$ cat src/rtl/seq_game_pkg.sv
// Shared types and helpers for the memory-game core.
//   state_t     : FSM state encoding (3 bits)
//   LFSR_POLY   : Galois feedback mask, x^16+x^14+x^13+x^11
//   clog2       : ceiling log2 for width derivation
//   onehot8     : index -> one-hot (8-bit wide, callers truncate)
//   is_onehot8  : exactly-one-bit-set test
package seq_game_pkg;

  typedef enum logic [2:0] {
    ST_IDLE,
    ST_GEN,
    ST_SHOW_ON,
    ST_SHOW_OFF,
    ST_WAIT_USER,
    ST_WIN,
    ST_LOSE
  } state_t;

  localparam logic [15:0] LFSR_POLY = 16'hB400;

  function automatic int clog2(input int v);
    int r;
    r = 0;
    while ((1 << r) < v) r++;
    return r;
  endfunction

  function automatic logic [7:0] onehot8(input logic [2:0] idx);
    return 8'd1 << idx;
  endfunction

  function automatic logic is_onehot8(input logic [7:0] v);
    return (v != 8'd0) && ((v & (v - 8'd1)) == 8'd0);
  endfunction

endpackage

$ cat src/rtl/seq_game_if.sv
// Control/status bundle between the game core and its surroundings.
//   master : tick/start/seed/rounds_goal/btn_pulse out, status in
//   slave  : the game core side (inputs above, lamp/round/score/flags out)
interface seq_game_if import seq_game_pkg::*; #(
  parameter int N_BTN   = 4,
  parameter int DEPTH   = 16,
  parameter int SCORE_W = 8
) ();
  localparam int RW = clog2(DEPTH + 1);

  logic               tick;
  logic               start;
  logic [15:0]        seed;
  logic [RW-1:0]      rounds_goal;
  logic [N_BTN-1:0]   btn_pulse;
  logic [N_BTN-1:0]   lamp;
  logic [RW-1:0]      round;
  logic [SCORE_W-1:0] score;
  logic               busy;
  logic               user_turn;
  logic               win;
  logic               lose;
  logic               end_time;

  modport master (
    output tick, start, seed, rounds_goal, btn_pulse,
    input  lamp, round, score, busy, user_turn, win, lose, end_time
  );

  modport slave (
    input  tick, start, seed, rounds_goal, btn_pulse,
    output lamp, round, score, busy, user_turn, win, lose, end_time
  );
endinterface

$ cat src/rtl/seq_lfsr.sv
// 16-bit right-shifting Galois LFSR.
//   clk, rst_n : clock, asynchronous active-low reset
//   load_i     : load seed_i (takes priority over step_i)
//   step_i     : advance one step
//   seed_i     : value to load (caller guarantees non-zero)
//   bits_o     : low OUT_W bits of the current state
module seq_lfsr import seq_game_pkg::*; #(
  parameter int OUT_W = 2
) (
  input  logic             clk,
  input  logic             rst_n,
  input  logic             load_i,
  input  logic             step_i,
  input  logic [15:0]      seed_i,
  output logic [OUT_W-1:0] bits_o
);
  logic [15:0] state_q, state_d;

  always_comb begin
    state_d = state_q;
    if (load_i) begin
      state_d = seed_i;
    end else if (step_i) begin
      state_d = (state_q >> 1) ^ (state_q[0] ? LFSR_POLY : 16'h0000);
    end
  end

  always_ff @(posedge clk or negedge rst_n) begin
    if (!rst_n) state_q <= 16'h0001;
    else        state_q <= state_d;
  end

  assign bits_o = state_q[OUT_W-1:0];
endmodule

$ cat src/rtl/seq_game_core.sv
// Memory-game core: extends a pseudo-random sequence by one element per round,
// plays it on the lamps (one tick on, one tick off per element), then checks
// the player's presses, with wrong/multi press and inactivity-timeout losses.
//   clock_50 : system clock (rising edge)
//   reset    : asynchronous active-low reset
//   bus      : seq_game_if.slave (tick/start/seed/rounds_goal/btn_pulse in;
//              lamp/round/score/busy/user_turn/win/lose/end_time out, all registered)
module seq_game_core import seq_game_pkg::*; #(
  parameter int N_BTN         = 4,
  parameter int DEPTH         = 16,
  parameter int TIMEOUT_TICKS = 10,
  parameter int SCORE_W       = 8
) (
  input logic       clock_50,
  input logic       reset,
  seq_game_if.slave bus
);
  localparam int SEQ_W = clog2(N_BTN);
  localparam int RW    = clog2(DEPTH + 1);
  localparam int IW    = clog2(DEPTH);
  localparam int TW    = clog2(TIMEOUT_TICKS + 1);

  state_t             state_q, state_d;
  logic [IW-1:0]      play_idx_q, play_idx_d, in_idx_q, in_idx_d;
  logic [RW-1:0]      round_q, round_d, goal_q, goal_d;
  logic [TW-1:0]      timer_q, timer_d;
  logic [SCORE_W-1:0] score_q, score_d;
  logic [N_BTN-1:0]   lamp_q, lamp_d;
  logic               busy_q, busy_d, user_turn_q, user_turn_d;
  logic               win_q, win_d, lose_q, lose_d, end_time_q, end_time_d;

  logic [SEQ_W-1:0]   seq_mem [DEPTH];
  logic [SEQ_W-1:0]   lfsr_bits, show_elem;
  logic               lfsr_load, lfsr_step, seq_we;
  logic [15:0]        seed_eff;
  logic [IW-1:0]      last_idx;

  assign seed_eff = (bus.seed == 16'h0000) ? 16'h0001 : bus.seed;
  assign last_idx = IW'(round_q - RW'(1));

  seq_lfsr #(.OUT_W(SEQ_W)) u_lfsr (
    .clk    (clock_50),
    .rst_n  (reset),
    .load_i (lfsr_load),
    .step_i (lfsr_step),
    .seed_i (seed_eff),
    .bits_o (lfsr_bits)
  );

  // Sequence store; contents are meaningless until written by GEN.
  always_ff @(posedge clock_50) begin
    if (seq_we) seq_mem[last_idx] <= lfsr_bits;
  end

  always_comb begin
    state_d     = state_q;
    play_idx_d  = play_idx_q;
    in_idx_d    = in_idx_q;
    round_d     = round_q;
    goal_d      = goal_q;
    timer_d     = timer_q;
    score_d     = score_q;
    end_time_d  = end_time_q;
    lfsr_load   = 1'b0;
    lfsr_step   = 1'b0;
    seq_we      = 1'b0;
    lamp_d      = '0;
    show_elem   = '0;

    case (state_q)
      ST_IDLE, ST_WIN, ST_LOSE: begin
        if (bus.start) begin
          lfsr_load  = 1'b1;
          round_d    = RW'(1);
          score_d    = '0;
          end_time_d = 1'b0;
          timer_d    = '0;
          in_idx_d   = '0;
          play_idx_d = '0;
          goal_d     = (bus.rounds_goal == '0 || bus.rounds_goal > RW'(DEPTH))
                       ? RW'(DEPTH) : bus.rounds_goal;
          state_d    = ST_GEN;
        end
      end
      ST_GEN: begin
        seq_we     = 1'b1;
        lfsr_step  = 1'b1;
        play_idx_d = '0;
        state_d    = ST_SHOW_ON;
      end
      ST_SHOW_ON: begin
        if (bus.tick) state_d = ST_SHOW_OFF;
      end
      ST_SHOW_OFF: begin
        if (bus.tick) begin
          if (play_idx_q == last_idx) begin
            in_idx_d = '0;
            timer_d  = '0;
            state_d  = ST_WAIT_USER;
          end else begin
            play_idx_d = play_idx_q + IW'(1);
            state_d    = ST_SHOW_ON;
          end
        end
      end
      ST_WAIT_USER: begin
        // A press wins over a same-cycle tick: the tick is simply not counted.
        if (bus.btn_pulse != '0) begin
          if (!is_onehot8(8'(bus.btn_pulse)) ||
              8'(bus.btn_pulse) != onehot8(3'(seq_mem[in_idx_q]))) begin
            end_time_d = 1'b0;
            state_d    = ST_LOSE;
          end else begin
            if (score_q != {SCORE_W{1'b1}}) score_d = score_q + SCORE_W'(1);
            timer_d = '0;
            if (in_idx_q == last_idx) begin
              if (round_q == goal_q) begin
                state_d = ST_WIN;
              end else begin
                round_d = round_q + RW'(1);
                state_d = ST_GEN;
              end
            end else begin
              in_idx_d = in_idx_q + IW'(1);
            end
          end
        end else if (bus.tick) begin
          if (timer_q == TW'(TIMEOUT_TICKS - 1)) begin
            end_time_d = 1'b1;
            state_d    = ST_LOSE;
          end else begin
            timer_d = timer_q + TW'(1);
          end
        end
      end
      default: state_d = ST_IDLE;
    endcase

    // Outputs are registered from the next state. On GEN -> SHOW_ON in round 1
    // the element is still being written, so it is taken straight from the LFSR.
    if (state_d == ST_SHOW_ON) begin
      show_elem = (state_q == ST_GEN && last_idx == '0) ? lfsr_bits : seq_mem[play_idx_d];
      lamp_d    = N_BTN'(onehot8(3'(show_elem)));
    end
    busy_d      = !(state_d inside {ST_IDLE, ST_WIN, ST_LOSE});
    user_turn_d = (state_d == ST_WAIT_USER);
    win_d       = (state_d == ST_WIN);
    lose_d      = (state_d == ST_LOSE);
  end

  always_ff @(posedge clock_50 or negedge reset) begin
    if (!reset) begin
      state_q     <= ST_IDLE;
      play_idx_q  <= '0;
      in_idx_q    <= '0;
      round_q     <= '0;
      goal_q      <= '0;
      timer_q     <= '0;
      score_q     <= '0;
      lamp_q      <= '0;
      busy_q      <= 1'b0;
      user_turn_q <= 1'b0;
      win_q       <= 1'b0;
      lose_q      <= 1'b0;
      end_time_q  <= 1'b0;
    end else begin
      state_q     <= state_d;
      play_idx_q  <= play_idx_d;
      in_idx_q    <= in_idx_d;
      round_q     <= round_d;
      goal_q      <= goal_d;
      timer_q     <= timer_d;
      score_q     <= score_d;
      lamp_q      <= lamp_d;
      busy_q      <= busy_d;
      user_turn_q <= user_turn_d;
      win_q       <= win_d;
      lose_q      <= lose_d;
      end_time_q  <= end_time_d;
    end
  end

  assign bus.lamp      = lamp_q;
  assign bus.round     = round_q;
  assign bus.score     = score_q;
  assign bus.busy      = busy_q;
  assign bus.user_turn = user_turn_q;
  assign bus.win       = win_q;
  assign bus.lose      = lose_q;
  assign bus.end_time  = end_time_q;
endmodule
$ cat src/flat_wrapper.sv
// flat-port wrapper written by rule: the top's interface ports become plain ports
module seq_game_core_flat import seq_game_pkg::*;
#(
  parameter int N_BTN         = 4,
  parameter int DEPTH         = 16,
  parameter int TIMEOUT_TICKS = 10,
  parameter int SCORE_W       = 8
)
  (clock_50, reset, bus_tick, bus_start, bus_seed, bus_rounds_goal, bus_btn_pulse, bus_lamp, bus_round, bus_score, bus_busy, bus_user_turn, bus_win, bus_lose, bus_end_time);
  seq_game_if #(.N_BTN(N_BTN), .DEPTH(DEPTH), .SCORE_W(SCORE_W)) bus_i ();
  input logic clock_50;
  input logic reset;
  input wire logic [$bits(bus_i.tick)-1:0] bus_tick;
  input wire logic [$bits(bus_i.start)-1:0] bus_start;
  input wire logic [$bits(bus_i.seed)-1:0] bus_seed;
  input wire logic [$bits(bus_i.rounds_goal)-1:0] bus_rounds_goal;
  input wire logic [$bits(bus_i.btn_pulse)-1:0] bus_btn_pulse;
  output wire logic [$bits(bus_i.lamp)-1:0] bus_lamp;
  output wire logic [$bits(bus_i.round)-1:0] bus_round;
  output wire logic [$bits(bus_i.score)-1:0] bus_score;
  output wire logic [$bits(bus_i.busy)-1:0] bus_busy;
  output wire logic [$bits(bus_i.user_turn)-1:0] bus_user_turn;
  output wire logic [$bits(bus_i.win)-1:0] bus_win;
  output wire logic [$bits(bus_i.lose)-1:0] bus_lose;
  output wire logic [$bits(bus_i.end_time)-1:0] bus_end_time;
  assign bus_i.tick = bus_tick;
  assign bus_i.start = bus_start;
  assign bus_i.seed = bus_seed;
  assign bus_i.rounds_goal = bus_rounds_goal;
  assign bus_i.btn_pulse = bus_btn_pulse;
  assign bus_lamp = bus_i.lamp;
  assign bus_round = bus_i.round;
  assign bus_score = bus_i.score;
  assign bus_busy = bus_i.busy;
  assign bus_user_turn = bus_i.user_turn;
  assign bus_win = bus_i.win;
  assign bus_lose = bus_i.lose;
  assign bus_end_time = bus_i.end_time;
  seq_game_core #(.N_BTN(N_BTN), .DEPTH(DEPTH), .TIMEOUT_TICKS(TIMEOUT_TICKS), .SCORE_W(SCORE_W)) u_core (.clock_50(clock_50), .reset(reset), .bus(bus_i));
endmodule
$ cat config.mk
export PLATFORM = ihp-sg13g2
export DESIGN_NAME = seq_game_core_flat
export DESIGN_NICKNAME = d
export VERILOG_FILES = /design/src/rtl/seq_game_pkg.sv /design/src/rtl/seq_game_if.sv /design/src/rtl/seq_lfsr.sv /design/src/rtl/seq_game_core.sv /design/src/flat_wrapper.sv
export SDC_FILE = /design/constraint.sdc
export NUM_CORES = 1
export LEC_CHECK = 0
export BUFFER_PORTS_ARGS = -buffer_cell sg13g2_buf_4
export CAP_MARGIN = 20
export CORE_MARGIN = 20
export CORE_UTILIZATION = 55
export DETAILED_ROUTE_END_ITERATION = 7
export PLACE_DENSITY = 0.76
export SYNTH_ARGS = -nofsm -noshare
export SYNTH_HDL_FRONTEND = slang
export SYNTH_SLANG_ARGS = --single-unit
$ cat constraint.sdc
create_clock -name clock_50 -period 2.1 [get_ports clock_50]
set_input_delay 0.105 -clock clock_50 [delete_from_list [all_inputs] [get_ports clock_50]]
set_output_delay 0.105 -clock clock_50 [all_outputs]
set_load 0.01 [all_outputs]
Word level (Yosys, flattened, before mapping)
Memories as Yosys holds them, arrays and structs flattened.
Index checks and enable logic that the tools add are counted.
{"block": "totals", "output_inout_bits": 22, "ff_bits": 58, "mem_bits_rw": 32, "memories": 1}
{"memory": "u_core.seq_mem", "words": 16, "width": 2, "read_ports": 2, "rd_clocked_by_memory_dff": 0, "wr": 1, "line_no": "seq_game_core.sv:32", "source": "logic [SEQ_W-1:0] seq_mem [DEPTH];"}
{"block": "classes", "magnitude_cmp": 1, "bitwise_logic": 2, "muxes": 56, "eq_ne": 30, "reduce_logical": 24, "add_sub_neg": 7, "shift": 2}
{"op": "$mux W16", "n": 4}
{"op": "$mux W4", "n": 14}
{"op": "$pmux W4 S3", "n": 3}
{"op": "$mux W8", "n": 4}
{"op": "$mux W3", "n": 10}
{"op": "$mux W5", "n": 6}
{"op": "$eq A3 B3 Y1 const B", "n": 6}
{"op": "$logic_not A16 Y1", "n": 1}
{"op": "$pmux W8 S2", "n": 1}
{"op": "$xor A15 B16 Y16", "n": 1}
{"op": "$pmux W3 S5", "n": 1}
{"op": "$reduce_and A7 Y1", "n": 2}
{"op": "$add A4 B1 Y4 const B", "n": 3}
{"op": "$mux W1", "n": 10}
{"op": "$ne A2 B2 Y1 const B", "n": 5}
{"op": "$pmux W5 S2", "n": 1}
{"op": "$reduce_and A5 Y1", "n": 2}
{"op": "$eq A3 B2 Y1 const B", "n": 3}
{"op": "$add A8 B1 Y8 const B", "n": 1}
{"op": "$and A4 B8 Y8", "n": 1}
{"op": "$eq A4 B4 Y1", "n": 2}
{"op": "$logic_not A8 Y1", "n": 1}
{"op": "$ne A2 B1 Y1 const B", "n": 4}
{"op": "$ne A4 B8 Y1", "n": 1}
{"op": "27 further kinds", "n": 35}

Longest topological paths before layout
Gate-level depths: netlist of run 1.
{"block": "logic_depth", "ltp_word": 12, "depth_mapped": 13, "ltp_nobuf": 10}

Modules after synthesis
A second synthesis of run 1 with hierarchy kept.
{"block": "hier_totals", "hier_cells": 598, "hier_area_um2": 10077.1}
{"module": "seq_game_core", "seq_area_each_um2": 3625.2, "area_per_inst_um2": 8487.7, "cells_per_inst": 514, "instances": 1}
{"module": "seq_lfsr", "seq_area_each_um2": 783.8, "area_per_inst_um2": 1589.4, "cells_per_inst": 84, "instances": 1}

Worst setup path before layout of run 1
No wires, ideal clock.
{"block": "synth_path", "path_type": "register to register", "start": "register u_core.round_q[0], in the netlist u_core.bus.round[0]", "end": "register u_core.lamp_q[0], in the netlist u_core.bus.lamp[0]", "n_path_buf": 3, "t_required_ns": 1.981, "stages_incl_launch_ff": 13, "setup_slack_ns": 0.260, "arrival_ns": 1.720, "setup_time_ns": 0.119, "path_cell_list": "dfrbpq_1 buf_16 nor2b_1 a221oi_1 nor3_2 nor4_2 or3_1 buf_8 buf_16 mux4_1 a22oi_1 a221oi_1 and3_1"}
{"block": "synth_between", "elab_chain_len": 9, "word_cells_on_any_way": 21, "classes_between": "1 x add/sub; 4 x eq/ne; 1 x shift; 12 x mux; 2 x reduce/logical; 1 x memory"}
{"item": "start: declaration", "line_no": "seq_game_core.sv:25", "source": "logic [RW-1:0] round_q, round_d, goal_q, goal_d;"}
{"item": "start signal: assignment", "line_no": "seq_game_core.sv:170", "source": "round_q <= round_d;"}
{"item": "$sub A4 B1 Y4", "line_no": "seq_game_core.sv:39", "source": "assign last_idx = IW'(round_q - RW'(1));"}
{"item": "$eq A4 B4 Y1", "line_no": "seq_game_core.sv:96", "source": "if (play_idx_q == last_idx) begin"}
{"item": "$mux W4", "line_no": "seq_game_core.sv:96"}
{"item": "$mux W4", "line_no": "seq_game_core.sv:95", "source": "if (bus.tick) begin"}
{"item": "$pmux W4 S3", "line_no": "seq_game_core.sv:70", "source": "case (state_q)"}
{"item": "named net u_core.play_idx_d[0]", "line_no": "seq_game_core.sv:24", "source": "logic [IW-1:0] play_idx_q, play_idx_d, in_idx_q, in_idx_d;"}
{"item": "$mem_v2 Z16 W2"}
{"item": "$mux W2", "line_no": "seq_game_core.sv:142", "source": "show_elem = (state_q == ST_GEN && last_idx == '0) ? lfsr_bits : seq_mem[play_idx_d];"}
{"item": "$shl A1 B2 Y4", "line_no": "seq_game_pkg.sv:29", "source": "return 8'd1 << idx;"}
{"item": "$mux W4", "line_no": "seq_game_core.sv:141", "source": "if (state_d == ST_SHOW_ON) begin"}
{"item": "named net u_core.lamp_d[0]", "line_no": "seq_game_core.sv:28", "source": "logic [N_BTN-1:0] lamp_q, lamp_d;"}
{"item": "end signal: assignment", "line_no": "seq_game_core.sv:174", "source": "lamp_q <= lamp_d;"}
{"item": "end: declaration", "line_no": "seq_game_core.sv:28"}
The timed path passes the listed nets, and every way through them passes these cells.
A chain may end at the register's enable or synchronous reset.

Worst setup path in the final report of run 1
{"block": "layout_path", "start": "register u_core.play_idx_q[0]", "end": "register u_core.lamp_q[0], in the netlist u_core.bus.lamp[0]"}
{"block": "layout_between", "elab_chain_len": 8, "word_cells_on_any_way": 14, "classes_between": "1 x add/sub; 2 x eq/ne; 1 x shift; 9 x mux; 1 x memory"}
{"item": "start: declaration", "line_no": "seq_game_core.sv:24"}
{"item": "start signal: assignment", "line_no": "seq_game_core.sv:168", "source": "play_idx_q <= play_idx_d;"}
{"item": "$add A4 B1 Y4 / $eq A4 B4 Y1 (equally long branches)", "line_no": "seq_game_core.sv:101, seq_game_core.sv:96"}
{"item": "$mux W4", "line_no": "seq_game_core.sv:96"}
{"item": "$mux W4", "line_no": "seq_game_core.sv:95"}
{"item": "$pmux W4 S3", "line_no": "seq_game_core.sv:70"}
{"item": "$mem_v2 Z16 W2"}
{"item": "$mux W2", "line_no": "seq_game_core.sv:142"}
{"item": "$shl A1 B2 Y4", "line_no": "seq_game_pkg.sv:29"}
{"item": "$mux W4 (*)", "line_no": "seq_game_core.sv:141"}
{"item": "named net u_core.lamp_d[0]", "line_no": "seq_game_core.sv:28"}
Mark *: on every way through the listed nets, which the timed path passes. The rest lies on a longest branch.

==> key figures, run 1 <==
Outcome
  – Result of the run: complete, but fails checks
  – Failing checks: max-fanout violations

Timing
  – Unrepaired setup endpoints after global routing: yes
  – Tcrit/Tclk final: 94.6%
  – Hold Violations, Final: 0
  – Max_slew headroom: 84.8%
  – Setup violations, final: 0
  – Highest clock rate: 503 MHz
  – Least-Margin Pin Slew: 0.381 ns
  – Pins Over Slew Limit: 0
  – Pins over their fanout limit: 1
  – Minimum clock period: 1.99 ns
  – Setup_tns: 0 ns
  – Final Skew: 0.0103 ns

Power and ir drop
  – Pleak: 424 nW
  – Clock power frac: 18.7%
  – Switching share of power: 26.7%
  – Switching power: 0.00146 W
  – VDD IR max: 4.56 mV
  – Comb pwr share: 28.0%
  – P per Cell Area: 476 nW/um2
  – Int Pwr: 0.00401 W
  – Sequential power share: 53.3%

Cells and area
  – Most common cell after layout, fill and taps aside: dfrbpq_1
  – Area of the multi-input gates: 4580 um2
  – Register Area: 4420 um2
  – Final nets: 765
  – Non-filler cells, final: 740
  – Share of cells above drive strength 1: 12.7%
  – Fill count: 814
  – N_diodes: 0
  – Most frequent cells in the layout: dfrbpq_1, o21ai_1, nand2_1, buf_4, buf_1
  – Layout area overhead: 17.5%

Critical path
  – Top Family by Delay on Critical Path: simple AND/OR/NAND/NOR gates
  – Crit-path cells: nor2b_2, a221oi_1, nor3_2, buf_1, or4_1, nand3_1, buf_8, buf_2, mux4_1, mux2_1, a221oi_1, and3_1
  – Most common cell on crit path: a221oi_1
  – Critical Path AT: 2.20 ns
  – Crit Path Max Fanout: 8
  – Worst Setup End Kind: flip-flop
  – Crit-path max cell delay: 0.23 ns
  – CP Launch Type: flip-flop
  – CP Class: flip-flop to flip-flop
  – CP required: 2.31 ns
  – CP bufs+invs: 3
  – Crit path max-delay cell type: dfrbpq_1

Synth
  – Top-area cell type share of the netlist area: 45.0%
  – Cells after synthesis: 594
  – Synth top area cells: dfrbpq_1, o21ai_1, mux4_1
  – Syn avg cell area: 16.5 um2
  – Synth cell types: 40
  – Synth area leader: dfrbpq_1
  – Yosys warns: 1
  – Area of the mapped netlist: 9790 um2
  – Yosys reg bits: 90
  – Post-synthesis sequential area ratio: 45.0%
  – Ys flop type: dfrbpq_1

CTS
  – Clock tree buffer depth: 2
  – Clock Latency Late Sink: 0.34 ns
  – CTS tree: built
  – H-tree levels: 4
  – Sink Count: 90
  – Root Buffer: buf_4
  – Num CTS Buffers: 17
  – Clock Pin Slew Worst Setup and Hold Paths: 0.04 ns

Global routing
  – Largest net degree at the start of global routing: 17
  – Initial antenna violation count: 0
  – Vias in the first global route: 4,695
  – Tot GR Track Use: 8.52%
  – First-pass GRT wire length: 30.1 mm
  – GRT Residual Overflow: 0

Detailed routing
  – Vias per cell: 6.32
  – Initial DRC count: 237
  – First drt pass iteration count: 4
  – Via count: 4,679
  – Post-Route WL: 19.0 mm
  – Residual DRC: 0
  – DR WL/cell: 25.6 um
  – ANT nets after route: 0

Run
  – Max Cap Viol: 0

Floorplanning
  – Num ports: 51
  – Die Wd: 173 um
  – Total core area: 17,100 um2
  – Die H: 173 um
  – Die ar.: 30,100 um2
  – Row count: 34
  – Initial Utilization: 57.3%
  – Tap Cells: 0

Placement
  – HPWL after detailed placement: 14.5 mm
  – Placed cell count: 686
  – Port buffer count: 50
  – GPL Wtd Cong: 0.553

Min path
  – Hold Path Class: input port to flip-flop
==> tightest hold or removal path, cell delays in order <==
cell and delay (ns):
buf_4 0.06, nor2b_1 0.03, a22oi_1 0.08, o21ai_1 0.05
==> metrics by stage <==
step	setup WS [ns]	util (%)	cell area (um2)	total power, W	hold slack, ns
2_1_floorplan	0.260	-	10000	0.00397	0.201
3_3_place_gp	0.0890	62.0	10600	0.00432	0.269
3_5_place_dp	-0.0386	62.0	10600	0.00437	0.272
4_1_cts	0.00762	66.9	11400	0.00543	0.0113
5_1_grt	-0.0129	67.3	11500	0.00574	0.00766
6_report	0.113	67.3	11500	0.00547	0.0310
==> cell type report <==
type | count | share of cell area [%]
Multi-Input combinational cell | 422 | 39.8
Sequential cell | 90 | 38.4
Timing Repair Buffer | 134 | 14.2
Clock buffer | 17 | 3.41
Tie cell | 32 | 2.02
Inverter | 39 | 1.91
Clock inverter | 6 | 0.284
==> flip-flops by register name, summed over array words and instances (netlist names), 3 cells and up <==
| signal | count |
|---|---|
| u_core.state_q | 3 |
| u_core.bus.score | 8 |
| u_core.in_idx_q | 4 |
| u_core.bus.round | 5 |
| u_core.goal_q | 5 |
| u_core.timer_q | 4 |
| u_core.u_lfsr.state_q | 16 |
| u_core.play_idx_q | 4 |
| u_core.bus.lamp | 4 |
| u_core.seq_mem | 32 |
==> synth_stat cells (12+ instances only) <==
| cell | count |
|---|---|
| a21oi_1 | 24 |
| and2_1 | 26 |
| nor2_1 | 29 |
| nand3_1 | 20 |
| nor3_1 | 16 |
| nor2b_1 | 17 |
| o21ai_1 | 84 |
| mux4_1 | 18 |
| xor2_1 | 13 |
| nand2b_1 | 12 |
| dfrbpq_1 | 90 |
| inv_1 | 37 |
| nand2_1 | 82 |
| buf_1 | 23 |
==> metal layers <==
layer   wire length (um)  track usage [%]  vias to the layer above
Metal3              7960             12.6                      137
Metal4               791           0.0448                        0
Metal2             10200             22.6                     2143
Metal1                 -                -                     2399
Metal5                 0                0                        -
==> kinds of logic after synthesis <==
| kind of cell | Yosys count | synth area share, % |
|---|---|---|
| AO/OA/AOI/OAI | 135 | 13.5 |
| XOR/XNOR | 21 | 3.11 |
| buffers and inverters | 81 | 8.15 |
| flip-flops | 90 | 45.0 |
| multiplexers | 29 | 9.04 |
| other | 1 | 0.0741 |
| AND/OR/NAND/NOR | 237 | 21.1 |
==> repair_timing <==
item	in CTS	in global routing
hold endpoints to repair	20	0
pin swaps	1	10
endpoints found under the setup margin	2	13
gates resized for setup	0	10
setup buffers	1	6
hold buffers	24	0
==> worst paths after layout <==
check / start / end / slack [ns] / depth (start not counted)
min in group asynchronous: reset / u_core.in_idx_q[0] / 0.13 / 2
max reg2reg: u_core.play_idx_q[0] / u_core.bus.lamp[0] / 0.11 / 12
min: bus_seed[0] / u_core.u_lfsr.state_q[0] / 0.03 / 4
max in group asynchronous: reset / u_core.bus.lamp[2] / 1.47 / 4
max: u_core.play_idx_q[0] / u_core.bus.lamp[0] / 0.11 / 12
min reg2reg: u_core.u_lfsr.state_q[1] / u_core.u_lfsr.state_q[0] / 0.28 / 1
==> power by group through the flow <==
| stage | sequential [W] | clock, W | combinational, W |
|---|---|---|---|
| after floorplan | 0.00289 | 0 | 0.00108 |
| after global placement | 0.00293 | 0 | 0.00139 |
| after detailed placement | 0.00294 | 0 | 0.00143 |
| after CTS | 0.00291 | 0.00104 | 0.00147 |
| after global routing | 0.00294 | 0.00111 | 0.00169 |
| final | 0.00292 | 0.00102 | 0.00153 |
Power figures use the tool's default switching activity.
==> run 2: changes to the inputs <==
- CORE_UTILIZATION: 55 -> 40
- PLACE_DENSITY: 0.76 -> not set
==> run 2 against run 1 <==
  * The flow still finishes with violations (max-fanout violations)
  * Sequential cell count unchanged
  * Combinational power is 5% higher
  * Clock skew is 0.0095 ns higher
  * Sequential power hardly changed
  * Critical endpoint unchanged
  * Largest cell class unchanged
  * Highest routed layer unchanged
==> key figures, run 2 (synthesized netlist as in run 1, its figures left out) <==
Floorplanning
  – Total core area: 23,600 um2 (was 17,100 um2)
  – Die H: 196 um (was 173 um)
  – Num ports: 51 (unchanged)
  – Die ar.: 38,600 um2 (was 30,100 um2)
  – Initial Utilization: 41.5% (was 57.3%)
  – Die Wd: 196 um (was 173 um)
  – Row count: 40 (was 34)
  – Tap Cells: 0 (unchanged)

Detailed routing
  – Residual DRC: 0 (unchanged)
  – ANT nets after route: 0 (unchanged)
  – Post-Route WL: 19.0 mm (about the same)
  – Initial DRC count: 210 (was 237)
  – Metal3 WL: 8.30 mm (was 7.96 mm)
  – Wire length on Metal2: 10.2 mm (about the same)
  – Vias per cell: 6.22 (was 6.32)
  – Via count: 4,670 (was 4,679)
  – Metal4 Wirelength: 516 um (was 791 um)
  – DR WL/cell: 25.3 um (was 25.6 um)
  – First drt pass iteration count: 4 (unchanged)

Global routing
  – GR peak layer: Metal2 (unchanged)
  – First-pass GRT wire length: 30.1 mm (about the same)
  – Initial antenna violation count: 0 (unchanged)
  – Metal2 usage: 16.8% (was 22.6%)
  – Largest net degree at the start of global routing: 17 (unchanged)
  – GRT Residual Overflow: 0 (unchanged)
  – Tot GR Track Use: 6.67% (was 8.52%)
  – Vias in the first global route: 4,591 (was 4,695)
  – Metal4 Track Usage GR: 0.0686% (was 0.0448%)
  – Metal3 Track Usage GR: 10.6% (was 12.6%)

Timing
  – Hold Violations, Final: 0 (unchanged)
  – Setup violations, final: 0 (unchanged)
  – Final Skew: 0.0197 ns (was 0.0103 ns)
  – Min Hold Slack: 0.0230 ns (was 0.0310 ns)
  – Setup_tns: 0 ns (unchanged)
  – Least-Margin Pin Slew: 0.329 ns (was 0.381 ns)
  – Minimum clock period: 2.05 ns (was 1.99 ns)
  – Pins Over Slew Limit: 0 (unchanged)
  – Max_slew headroom: 86.9% (was 84.8%)
  – Final worst setup slack: 0.0465 ns (was 0.113 ns)
  – Tcrit/Tclk final: 97.8% (was 94.6%)
  – Unrepaired setup endpoints after global routing: yes (unchanged)
  – Highest clock rate: 487 MHz (was 503 MHz)
  – Pins over their fanout limit: 1 (unchanged)

Power and ir drop
  – Pleak: 809 nW (was 424 nW)
  – Total power draw: 0.00621 W (was 0.00547 W)
  – P per Cell Area: 519 nW/um2 (was 476 nW/um2)
  – VDD IR max: 6.34 mV (was 4.56 mV)

Run
  – Max Cap Viol: 0 (unchanged)

CTS
  – Num CTS Buffers: 17 (unchanged)
  – Clock Latency Late Sink: 0.31 ns (was 0.34 ns)
  – Clock tree buffer depth: 2 (unchanged)
  – CTS tree: built (unchanged)
  – H-tree levels: 4 (unchanged)
  – Sink Count: 90 (unchanged)
  – Clock Pin Slew Worst Setup and Hold Paths: 0.03 ns (was 0.04 ns)
  – Root Buffer: buf_8 (was buf_4)

Cells and area
  – N_diodes: 0 (unchanged)
  – Final nets: 776 (was 765)
  – Largest register by flop count: u_core.seq_mem (unchanged)
  – Fill count: 1,311 (was 814)
  – Most frequent cells in the layout: dfrbpq_1, o21ai_1, nand2_1, buf_1, buf_4 (was dfrbpq_1, o21ai_1, nand2_1, buf_4, buf_1)
  – Max reg flops: 32 (unchanged)
  – Non-filler cells, final: 751 (was 740)
  – Share of cells above drive strength 1: 13.3% (was 12.7%)
  – Most common cell after layout, fill and taps aside: dfrbpq_1 (unchanged)
  – Layout area overhead: 22.0% (was 17.5%)

Critical path
  – Worst Setup SP: u_core.bus.round[1] (was u_core.play_idx_q[0])
  – CP required: 2.29 ns (was 2.31 ns)
  – Worst R2R Start: u_core.bus.round[1] (was u_core.play_idx_q[0])
  – Worst Setup End Kind: flip-flop (unchanged)
  – Critical Path AT: 2.25 ns (was 2.20 ns)
  – CP Launch Type: flip-flop (unchanged)
  – Crit Path Max Fanout: 8 (unchanged)
  – CP Class: flip-flop to flip-flop (unchanged)

Outcome
  – Result of the run: complete, but fails checks (unchanged)
  – Failing checks: max-fanout violations (unchanged)

Min path
  – Hold Path Class: input port to asynchronous set/reset pin (was input port to flip-flop)

Placement
  – HPWL after detailed placement: 14.7 mm (was 14.5 mm)
  – Port buffer count: 50 (unchanged)
  – Place WS: -0.0306 ns (was -0.0386 ns)
  – Placed cell count: 688 (was 686)
  – GPL Wtd Cong: 0.526 (was 0.553)
==> run 2: area by class of cell <==
type	instances	area, um2	share of cell area [%]
tie cells	32	232	1.94
inverters	39	221	1.85
flip-flops and latches	90	4410	36.9
multi-input cells	422	4620	38.7
clock buffers	17	749	6.27
clock inverters	6	32.7	0.273
repair buffers	145	1680	14.1
==> run 2: per-layer routing <==
| metal | share of wire [%] | vias up |
|---|---|---|
| Metal5 | 0 | - |
| Metal4 | 2.7 | 0 |
| Metal3 | 44 | 117 |
| Metal2 | 54 | 2138 |
| Metal1 | - | 2415 |
==> run 2: worst paths after layout <==
path                                              to  slack, ns  cells past startpoint
setup / recovery                  u_core.bus.lamp[0]       0.05                     13
hold / removal                   u_core.bus.score[4]       0.02                      1
setup reg to reg                  u_core.bus.lamp[0]       0.05                     13
hold reg to reg             u_core.u_lfsr.state_q[0]       0.28                      1
max in group asynchronous   u_core.u_lfsr.state_q[0]       1.39                      4
min in group clock_50      u_core.u_lfsr.state_q[11]       0.03                      3
==> run 2: critical path: stages (launching register included) <==
cell and delay (ns):
dfrbpq_1 0.23, xnor2_1 0.13, a221oi_1 0.22, nor3_2 0.10, buf_1 0.13, or4_1 0.21
nand3_1 0.04, buf_4 0.13, buf_1 0.13, nor2b_1 0.12, a22oi_1 0.08, a221oi_1 0.17
buf_2 0.14, and3_1 0.12
==> run 2: stage by stage <==
step,utilization [%],area [um2]
2_1_floorplan,-,10000
3_3_place_gp,45.2,10700
3_5_place_dp,45.2,10700
4_1_cts,49.8,11700
5_1_grt,50.7,12000
6_report,50.7,12000
==> run 2: where the power goes <==
part / internal, W / switching, W / total (W)
combinational: 0.000704 / 0.000897 / 0.00160
sequential: 0.00278 / 0.000148 / 0.00293
clock: 0.00115 / 0.000530 / 0.00168
total: 0.00463 / 0.00157 / 0.00621
==> run 2: timing repair <==
action / CTS / global route
hold buffers: 17 / 0
pin swaps: 3 / 12
gates resized for setup: 2 / 14
endpoints found under the setup margin: 5 / 15
endpoints found under the hold margin: 17 / 0
setup buffers: 4 / 20
==> run 3: changes to the inputs <==
- clock period: 2.1 -> 2.6 ns (I/O delays scaled with it)
==> run 3 against run 2 <==
  * The run still ends with max-fanout violations unresolved
  * Cell count fell by 4.3%
  * Sequential cell count did not move
  * Critical path depth fell by 3
==> key figures, run 3 (synthesized netlist as in run 1, its figures left out) <==
Run
  – Max Cap Viol: 0 (unchanged)

Floorplanning
  – Die H: 196 um (unchanged)
  – Row count: 40 (unchanged)
  – Die ar.: 38,600 um2 (unchanged)
  – Initial Utilization: 41.5% (unchanged)
  – Num ports: 51 (unchanged)
  – Total core area: 23,600 um2 (unchanged)
  – Tap Cells: 0 (unchanged)
  – Die Wd: 196 um (unchanged)

Placement
  – HPWL after detailed placement: 14.9 mm (was 14.7 mm)
  – DP Area: 10,500 um2 (was 10,700 um2)
  – Port buffer count: 50 (unchanged)
  – GPL Wtd Cong: 0.524 (was 0.526)

Global routing
  – Tot GR Track Use: 6.79% (was 6.67%)
  – First-pass GRT wire length: 30.5 mm (was 30.1 mm)
  – Largest net degree at the start of global routing: 17 (unchanged)
  – Vias in the first global route: 4,646 (was 4,591)
  – Initial antenna violation count: 0 (unchanged)
  – GRT Residual Overflow: 0 (unchanged)

CTS
  – Sink Count: 90 (unchanged)
  – Clock Latency Late Sink: 0.30 ns (was 0.31 ns)
  – H-tree levels: 4 (unchanged)
  – Num CTS Buffers: 17 (unchanged)
  – CTS tree: built (unchanged)
  – Clock tree buffer depth: 2 (unchanged)
  – Root Buffer: buf_8 (unchanged)
  – Clock Pin Slew Worst Setup and Hold Paths: 0.03 ns (about the same)

Power and ir drop
  – Pleak: 822 nW (was 809 nW)
  – P per Cell Area: 424 nW/um2 (was 519 nW/um2)
  – VDD IR max: 6.16 mV (was 6.34 mV)
  – Switching share of power: 25.2% (was 25.4%)
  – Switching power: 0.00124 W (was 0.00157 W)
  – Sequential power share: 48.4% (was 47.1%)
  – Int Pwr: 0.00367 W (was 0.00463 W)
  – Comb pwr share: 23.8% (was 25.8%)
  – Clock power frac: 27.8% (was 27.1%)

Timing
  – Minimum clock period: 2.36 ns (was 2.05 ns)
  – Pins over their fanout limit: 1 (unchanged)
  – Hold Violations, Final: 0 (unchanged)
  – Setup violations, final: 0 (unchanged)
  – Setup_tns: 0 ns (unchanged)
  – Pins Over Slew Limit: 0 (unchanged)
  – Max_slew headroom: 85.8% (was 86.9%)
  – Final Skew: 0.00568 ns (was 0.0197 ns)
  – Tcrit/Tclk final: 90.8% (was 97.8%)
  – Highest clock rate: 424 MHz (was 487 MHz)
  – Unrepaired setup endpoints after global routing: no (was yes)
  – Least-Margin Pin Slew: 0.357 ns (was 0.329 ns)

Critical path
  – Crit Path Max Fanout: 5 (was 8)
  – Worst R2R Start: u_core.in_idx_q[0] (was u_core.bus.round[1])
  – CP required: 2.76 ns (was 2.29 ns)
  – Worst setup path end: u_core.bus.lamp[2] (was u_core.bus.lamp[0])
  – Worst Setup SP: u_core.in_idx_q[0] (was u_core.bus.round[1])
  – R2R depth: 10 (was 13)
  – Worst Setup End Kind: flip-flop (unchanged)
  – Flop-to-flop setup slack: 0.24 ns (was 0.05 ns)
  – CP Class: flip-flop to flip-flop (unchanged)
  – CP Launch Type: flip-flop (unchanged)
  – Critical Path AT: 2.52 ns (was 2.25 ns)
  – R2r endpoint: u_core.bus.lamp[2] (was u_core.bus.lamp[0])

Cells and area
  – Final core area utilization: 49.0% (was 50.7%)
  – N_diodes: 0 (unchanged)
  – Largest register by flop count: u_core.seq_mem (unchanged)
  – Max reg flops: 32 (unchanged)
  – Most common cell after layout, fill and taps aside: dfrbpq_1 (unchanged)
  – Final nets: 744 (was 776)
  – Share of cells above drive strength 1: 11.4% (was 13.3%)
  – Fill count: 1,370 (was 1,311)
  – Layout area overhead: 18.1% (was 22.0%)
  – Most frequent cells in the layout: dfrbpq_1, o21ai_1, nand2_1, buf_4, inv_1 (was dfrbpq_1, o21ai_1, nand2_1, buf_1, buf_4)
  – Layout Cell Area excl Fill: 11,600 um2 (was 12,000 um2)

Detailed routing
  – Residual DRC: 0 (unchanged)
  – Initial DRC count: 317 (was 210)
  – Post-Route WL: 19.0 mm (about the same)
  – DR WL/cell: 26.4 um (was 25.3 um)
  – ANT nets after route: 0 (unchanged)
  – Via count: 4,551 (was 4,670)
  – Vias per cell: 6.33 (was 6.22)
  – First drt pass iteration count: 4 (unchanged)

Outcome
  – Failing checks: max-fanout violations (unchanged)
  – Result of the run: complete, but fails checks (unchanged)

Min path
  – Hold Path Class: input port to asynchronous set/reset pin (unchanged)
-- run 3: worst min path at each step --
stage	to	slack, ns
after global placement	u_core.u_lfsr.state_q[0]	0.27
after floorplan	u_core.bus.busy	0.23
final	u_core.timer_q[0]	0.03
after detailed placement	u_core.u_lfsr.state_q[0]	0.29
after CTS	u_core.timer_q[0]	0.002
after global routing	u_core.timer_q[0]	0.003
-- run 3: final cells by class --
type,instances,area (um2),share of cell area (%)
Clock buffer,17,749,6.48
Clock inverter,6,32.7,0.282
Inverter,39,220,1.90
Multi-Input combinational cell,422,4580,39.6
Sequential cell,90,4410,38.1
Tie cell,32,232,2.01
Timing Repair Buffer,113,1340,11.6
-- run 3: power by group through the flow --
stage               clock, W  combinational [W]  sequential, W
floorplan                  0           0.000869        0.00234
global placement           0            0.00111        0.00238
detailed placement         0            0.00114        0.00239
CTS                  0.00139            0.00116        0.00237
global route         0.00144            0.00130        0.00239
finish               0.00136            0.00117        0.00237
-- run 3: stage by stage --
| stage | worst slack (ns) | hold WS [ns] | std cells | total power (W) |
|---|---|---|---|---|
| floorplan | 0.760 | 0.226 | 625 | 0.00320 |
| global placement | 0.230 | 0.273 | 676 | 0.00349 |
| detailed placement | 0.193 | 0.285 | 676 | 0.00352 |
| CTS | 0.179 | 0.00243 | 716 | 0.00491 |
| global route | 0.00550 | 0.00337 | 719 | 0.00514 |
| finish | 0.240 | 0.0285 | 719 | 0.00490 |
-- run 3: timing repair --
action	CTS	global route
gates resized for setup	0	0
endpoints found under the setup margin	0	2
setup buffers	0	3
hold endpoints to repair	17	0
hold buffers	17	0
-- run 3: worst max-delay path: stages (launching register included) --
cell      delay, ns
dfrbpq_1       0.31
buf_1          0.26
mux4_1         0.29
mux4_1         0.24
mux2_1         0.15
a221oi_1       0.23
nor2_2         0.12
a221oi_1       0.25
inv_2          0.11
or3_1          0.18
nor3_1         0.09
-- run 3: layer usage --
layer / part of all wire [%] / vias up / routed length, um / track usage (%)
Metal5: 0.26 / - / 49 / 0
Metal4: 2.9 / 2 / 542 / 0
Metal3: 44 / 103 / 8270 / 10.6
Metal2: 53 / 2097 / 10100 / 17.3
Metal1: - / 2349 / - / -
